**src/rtl/panel_pkg.sv**
```systemverilog
// Shared definitions for the front-panel console command sequencer:
// command codes, key_in bit positions and sequencer state encoding.
package panel_pkg;

   localparam logic [2:0] CMD_START     = 3'd0;
   localparam logic [2:0] CMD_LOAD_ADDR = 3'd1;
   localparam logic [2:0] CMD_DEP       = 3'd2;
   localparam logic [2:0] CMD_EXAM      = 3'd3;
   localparam logic [2:0] CMD_CONT      = 3'd4;
   localparam logic [2:0] CMD_STOP      = 3'd5;

   localparam int KEY_START     = 7;
   localparam int KEY_LOAD_ADDR = 6;
   localparam int KEY_DEP       = 5;
   localparam int KEY_EXAM      = 4;
   localparam int KEY_CONT      = 3;
   localparam int KEY_STOP      = 2;
   localparam int KEY_SING_STEP = 1;
   localparam int KEY_SING_INST = 0;
   localparam int KEY_CMD_LSB   = KEY_STOP;

   typedef enum logic [1:0] {
      ST_IDLE  = 2'd0,
      ST_ISSUE = 2'd1,
      ST_HOLD  = 2'd2
   } state_e;

   function automatic int max_int(input int a, input int b);
      return (a > b) ? a : b;
   endfunction

endpackage

```
**src/rtl/panel_key_ctl_if.sv**
```systemverilog
// Console command handshake between the panel sequencer (master) and the CPU
// control logic (slave).
interface panel_key_ctl_if;
   logic       cmd_valid;
   logic       cmd_ready;
   logic [2:0] cmd_code;
   logic       cmd_reject;

   modport master (output cmd_valid, output cmd_code, output cmd_reject, input cmd_ready);
   modport slave  (input cmd_valid, input cmd_code, input cmd_reject, output cmd_ready);
endinterface

```
**src/rtl/key_prio_enc.sv**
```systemverilog
// Fixed-priority encoder for command key presses (vector indexed from key_in[2]).
// STOP > START > CONT > LOAD_ADDR > EXAM > DEP.
module key_prio_enc
   import panel_pkg::*;
(
   input  logic [5:0] press_i,
   output logic       hit_o,
   output logic [2:0] code_o
);

   always_comb begin
      hit_o  = |press_i;
      code_o = CMD_DEP;
      if (press_i[KEY_STOP - KEY_CMD_LSB])
         code_o = CMD_STOP;
      else if (press_i[KEY_START - KEY_CMD_LSB])
         code_o = CMD_START;
      else if (press_i[KEY_CONT - KEY_CMD_LSB])
         code_o = CMD_CONT;
      else if (press_i[KEY_LOAD_ADDR - KEY_CMD_LSB])
         code_o = CMD_LOAD_ADDR;
      else if (press_i[KEY_EXAM - KEY_CMD_LSB])
         code_o = CMD_EXAM;
      else if (press_i[KEY_DEP - KEY_CMD_LSB])
         code_o = CMD_DEP;
   end

endmodule

```
**src/rtl/panel_key_ctl.sv**
```systemverilog
// Panel key press -> console command sequencer with run-state qualification.
// Define PANEL_AUTOREPEAT_EN to build DEP/EXAM autorepeat while the key is held.
module panel_key_ctl
   import panel_pkg::*;
#(
   parameter int REPEAT_DELAY = 50000000,
   parameter int REPEAT_RATE  = 10000000
) (
   input  logic              clk,
   input  logic              rst_n,
   input  logic [7:0]        key_in,
   input  logic              run,
   panel_key_ctl_if.master   cmd,
   output logic              sing_step_q,
   output logic              sing_inst_q
);

   state_e     state_q, state_d;
   logic [2:0] code_q, code_d;
   logic       reject_q, reject_d;
   logic [5:0] prev_q;
   logic [5:0] cmd_keys;
   logic [5:0] press;
   logic       enc_hit;
   logic [2:0] enc_code;

   assign cmd_keys = key_in[KEY_START:KEY_CMD_LSB];
   assign press    = cmd_keys & ~prev_q;

   key_prio_enc u_prio (
      .press_i (press),
      .hit_o   (enc_hit),
      .code_o  (enc_code)
   );

`ifdef PANEL_AUTOREPEAT_EN
   localparam int CNT_W = $clog2(max_int(REPEAT_DELAY, REPEAT_RATE) + 1);

   logic [CNT_W-1:0] cnt_q, cnt_d;
   logic [CNT_W:0]   cnt_inc;
   logic [CNT_W:0]   rep_thr;
   logic             arm_q, arm_d;
   logic             rep_q, rep_d;
   logic             key_held;

   // Counter value counts cycles since the transfer, the transfer cycle included.
   assign cnt_inc  = {1'b0, cnt_q} + 1'b1;
   assign rep_thr  = rep_q ? (CNT_W+1)'(REPEAT_RATE) : (CNT_W+1)'(REPEAT_DELAY);
   assign key_held = (code_q == CMD_DEP  && key_in[KEY_DEP]) ||
                     (code_q == CMD_EXAM && key_in[KEY_EXAM]);
`endif

   always_comb begin
      state_d  = state_q;
      code_d   = code_q;
      reject_d = 1'b0;
`ifdef PANEL_AUTOREPEAT_EN
      cnt_d    = cnt_q;
      arm_d    = arm_q;
      rep_d    = rep_q;
`endif
      unique case (state_q)
         ST_IDLE: begin
            if (enc_hit) begin
               if (run && enc_code != CMD_STOP) begin
                  reject_d = 1'b1;
               end else begin
                  state_d = ST_ISSUE;
                  code_d  = enc_code;
`ifdef PANEL_AUTOREPEAT_EN
                  rep_d   = 1'b0;
`endif
               end
            end
         end
         ST_ISSUE: begin
            if (cmd.cmd_ready) begin
               state_d = ST_HOLD;
`ifdef PANEL_AUTOREPEAT_EN
               cnt_d   = CNT_W'(1);
               arm_d   = 1'b1;
`endif
            end
         end
         ST_HOLD: begin
            // STOP is the only press honoured while a key is still down.
            if (enc_hit && enc_code == CMD_STOP) begin
               state_d = ST_ISSUE;
               code_d  = CMD_STOP;
`ifdef PANEL_AUTOREPEAT_EN
               rep_d   = 1'b0;
`endif
            end else if (cmd_keys == '0) begin
               state_d = ST_IDLE;
            end
`ifdef PANEL_AUTOREPEAT_EN
            else if (!arm_q || !key_held || run) begin
               arm_d = 1'b0;
            end else if (cnt_inc >= rep_thr) begin
               state_d = ST_ISSUE;
               rep_d   = 1'b1;
            end else begin
               cnt_d = cnt_inc[CNT_W] ? cnt_q : cnt_inc[CNT_W-1:0];
            end
`endif
         end
         default: state_d = ST_IDLE;
      endcase
   end

   always_ff @(posedge clk) begin
      // Loaded during reset too, so keys held through reset never fire.
      prev_q <= cmd_keys;
      if (!rst_n) begin
         state_q     <= ST_IDLE;
         code_q      <= '0;
         reject_q    <= 1'b0;
         sing_step_q <= 1'b0;
         sing_inst_q <= 1'b0;
`ifdef PANEL_AUTOREPEAT_EN
         cnt_q       <= '0;
         arm_q       <= 1'b0;
         rep_q       <= 1'b0;
`endif
      end else begin
         state_q     <= state_d;
         code_q      <= code_d;
         reject_q    <= reject_d;
         sing_step_q <= key_in[KEY_SING_STEP];
         sing_inst_q <= key_in[KEY_SING_INST];
`ifdef PANEL_AUTOREPEAT_EN
         cnt_q       <= cnt_d;
         arm_q       <= arm_d;
         rep_q       <= rep_d;
`endif
      end
   end

   assign cmd.cmd_valid  = (state_q == ST_ISSUE);
   assign cmd.cmd_code   = code_q;
   assign cmd.cmd_reject = reject_q;

endmodule

```
**src/flat_wrapper.sv**
```systemverilog
// flat-port wrapper written by rule: the top's interface ports become plain ports
module panel_key_ctl_flat import panel_pkg::*;
#(
   parameter int REPEAT_DELAY = 50000000,
   parameter int REPEAT_RATE  = 10000000
)
  (clk, rst_n, key_in, run, sing_step_q, sing_inst_q, cmd_cmd_valid, cmd_cmd_code, cmd_cmd_reject, cmd_cmd_ready);
  panel_key_ctl_if cmd_i ();
  input  logic clk;
  input  logic rst_n;
  input  logic [7:0] key_in;
  input  logic run;
  output logic sing_step_q;
  output logic sing_inst_q;
  output wire logic [$bits(cmd_i.cmd_valid)-1:0] cmd_cmd_valid;
  output wire logic [$bits(cmd_i.cmd_code)-1:0] cmd_cmd_code;
  output wire logic [$bits(cmd_i.cmd_reject)-1:0] cmd_cmd_reject;
  input wire logic [$bits(cmd_i.cmd_ready)-1:0] cmd_cmd_ready;
  assign cmd_cmd_valid = cmd_i.cmd_valid;
  assign cmd_cmd_code = cmd_i.cmd_code;
  assign cmd_cmd_reject = cmd_i.cmd_reject;
  assign cmd_i.cmd_ready = cmd_cmd_ready;
  panel_key_ctl #(.REPEAT_DELAY(REPEAT_DELAY), .REPEAT_RATE(REPEAT_RATE)) u_core (.clk(clk), .rst_n(rst_n), .key_in(key_in), .run(run), .cmd(cmd_i), .sing_step_q(sing_step_q), .sing_inst_q(sing_inst_q));
endmodule
```
**config.mk**
```make
export PLATFORM = ihp-sg13g2
export DESIGN_NAME = panel_key_ctl_flat
export DESIGN_NICKNAME = d
export VERILOG_FILES = /design/src/rtl/panel_pkg.sv /design/src/rtl/panel_key_ctl_if.sv /design/src/rtl/key_prio_enc.sv /design/src/rtl/panel_key_ctl.sv /design/src/flat_wrapper.sv
export SDC_FILE = /design/constraint.sdc
export NUM_CORES = 1
export LEC_CHECK = 0
export ABC_AREA = 1
export BUFFER_PORTS_ARGS = -buffer_cell sg13g2_buf_2
export CAP_MARGIN = 20
export CORE_AREA = 20 20 83 86
export DETAILED_ROUTE_END_ITERATION = 8
export DIE_AREA = 0 0 103 106
export PLACE_DENSITY = 0.61
export SYNTH_ARGS = -nofsm -noshare
export SYNTH_HDL_FRONTEND = slang
export SYNTH_SLANG_ARGS = --single-unit
```
**constraint.sdc**
```tcl
create_clock -name clk -period 1.1 [get_ports clk]
set_input_delay 0.11 -clock clk [delete_from_list [all_inputs] [get_ports clk]]
set_output_delay 0.11 -clock clk [all_outputs]
set_load 0.05 [all_outputs]
```
==> impl_metrics.json <==
{
  "status": "finished clean",
  "multiInputGateArea_sq_um": 399,
  "ys_seq_elements": 14,
  "drv_slew": 0,
  "first_iter_violations": 13,
  "hold_path_class": "primary input to flop",
  "detailed_place_hpwl_um": 1630,
  "grt_overflow": 0,
  "cts_resized": 0,
  "antenna_found_initial": 0,
  "min_path_cells": 1,
  "cts_setup_buffers": 0,
  "cp_max_fo": 6,
  "cts_buffers": 3,
  "vias_per_cell": 4.65,
  "start_kind": "flop",
  "dp.cells": 105,
  "insertion_delay_ps": 170,
  "rr_endpoint": "u_core.cmd.cmd_code[1]",
  "final_cells": 108,
  "finalHoldViolCount": 0,
  "holdWs_ps": 30.7,
  "synth_ff_type": "dfrbpq_1",
  "hold_buffers": 0,
  "min_period_ps": 925,
  "reg2reg_from": "u_core.prev_q[4]",
  "worstPathRequired_ps": 1160,
  "layout-drive-gt1-share_pct": 31.5,
  "rsz0062_at_grt": "no",
  "cp_data_arrival_time_ps": 980,
  "num_io_pins": 19,
  "clkTransAtPathRegs_ps": 70,
  "skew_ps": 0.698,
  "fill_cells": 251,
  "antenna_cells": 0,
  "wl_per_cell_um": 17.8,
  "ff2ff_path_depth": 7,
  "metal2_usage_pct": 7.59,
  "netlist_top_cells_count": "dfrbpq_1, inv_1, a21oi_1, nand2_1, nand2_2",
  "whs_endpoint": "u_core.prev_q[2]",
  "drv_fanout": 0,
  "final_core_util_pct": 39.0,
  "clk_path_buf_depth": 2,
  "die_x_um": 103,
  "die_area_sq_um": 10900,
  "rrSetupSlack_ps": 170,
  "tns_ps": 0,
  "gp_congestion": 0.498,
  "root_buffer": "buf_2",
  "metal4_usage_pct": 0,
  "num_rows": 16,
  "power.total_mw": 1.08,
  "setup_viol": 0,
  "num_vias": 502,
  "critPathLaunch": "u_core.prev_q[4]",
  "syn2layout_area_growth_pct": 24.0,
  "core_area_sq_um": 3770,
  "max_slew_margin_pct": 90.9,
  "synth_area_leaders": "dfrbpq_1, nand2_2, a21oi_1, inv_1, nand2_1",
  "fin_nets": 122,
  "drv_cap": 0,
  "tightestPinTransition_ps": 228,
  "drc": 0,
  "vdd_drop_max_v": 0.00380,
  "p_leak_nw": 147,
  "use_metal3_pct": 3.92,
  "grt-busiest-layer": "Metal2",
  "finalWorstSetupSlack_ps": 175,
  "grt_pass1_vias": 527,
  "grt_usage_pct": 2.74,
  "ys_types": 18,
  "synth.cell_area_sq_um": 1190,
  "synth.most_common_cell": "dfrbpq_1",
  "cts_tree": "done",
  "grt_start_max_net_pins": 9,
  "cts-htree-levels": 1,
  "max_freq_ghz": 1.08,
  "hold_start": "key_in[4]",
  "grt_pass1_wl_um": 3150,
  "ys_seq_area_share_pct": 57.8,
  "placed_cell_area_sq_um": 1440,
  "critPathCaptureType": "flop",
  "yosysTopAreaCell": "dfrbpq_1",
  "io_buffers": 18,
  "critPathKind": "flop to flop",
  "cts_sinks": 14,
  "dpl_worst_slack_ps": 202,
  "ant_nets": 0,
  "seq_area_sq_um": 686,
  "powerDensity_nw_per_um2": 737,
  "period_share_pct": 84.1,
  "yosys_warnings": 1,
  "first_pass_iters": 4,
  "start_util_pct": 31.4,
  "design_area_sq_um": 1470,
  "synth_top_area_share_pct": 57.8,
  "wl_um": 1920,
  "synth_area_per_cell_sq_um": 16.0,
  "die_y_um": 106,
  "netlist_instances": 74,
  "tap_cells": 0
}
-- critical path, cell delays in order (launching register included) --
cell and delay (ps):
dfrbpq_1 200, inv_2 30, nand2_2 30, o21ai_1 70
inv_1 60, nand3_1 220, nand3_1 100, nor2b_1 110
-- cell families (layout without fill, tap and decap cells) --
group | Yosys count | after routing | synth area share, %
and+or+nand+nor | 32 | 32 | 24.9
other | 1 | 14 | 0.612
DFF | 14 | 14 | 57.8
buffers and inverters | 16 | 37 | 7.95
AOI/OAI and AO/OA | 11 | 11 | 8.72
-- state kept, by name (all words and copies together), names as in the netlist --
register	flops
u_core.prev_q	6
u_core.cmd.cmd_code	3
u_core.state_q	2
u_core.cmd.cmd_reject	1
u_core.sing_inst_q	1
u_core.sing_step_q	1
-- cells in the final DEF (no fill, tap or decap) --
cell type and instances:
nor2_2 1, dfrbpq_1 14, nand3_1 6, nor2b_1 1, buf_2 21, nand2_2 7
nor2_1 4, nand3b_1 1, nand2b_1 1, inv_1 12, inv_2 4, nor2b_2 1
a21o_1 1, nor4_1 1, tiehi 14, o21ai_1 2, and3_1 1, a21oi_1 8
nand2_1 8
-- how the worst max path moves through the flow --
| stage | to | depth (start not counted) |
|---|---|---|
| after floorplan | u_core.state_q[0] | 4 |
| after CTS | u_core.cmd.cmd_code[1] | 7 |
| final | u_core.cmd.cmd_code[1] | 7 |
| after global placement | u_core.cmd.cmd_code[1] | 7 |
| after global routing | u_core.cmd.cmd_code[0] | 8 |
| after detailed placement | u_core.cmd.cmd_code[1] | 7 |
-- layer usage --
layer	vias to the layer above	routed length (um)
Metal3	9	754
Metal4	0	40
Metal1	295	-
Metal5	-	0
Metal2	198	1130
-- where the power goes --
part,internal (mW),switching (mW),total [mW]
logic,0.0680,0.126,0.194
clock network,0.0549,0.0941,0.149
registers,0.728,0.0134,0.742
total,0.851,0.233,1.08
-- area by class of cell --
| cell class | count | area share (%) |
|---|---|---|
| flip-flops and latches | 14 | 46.6 |
| repair buffers | 18 | 11.1 |
| multi-input cells | 43 | 27.1 |
| tie cells | 14 | 6.91 |
| inverters | 16 | 6.41 |
| clock buffers | 3 | 1.85 |
Note: power is estimated with default switching activity, not from simulation.
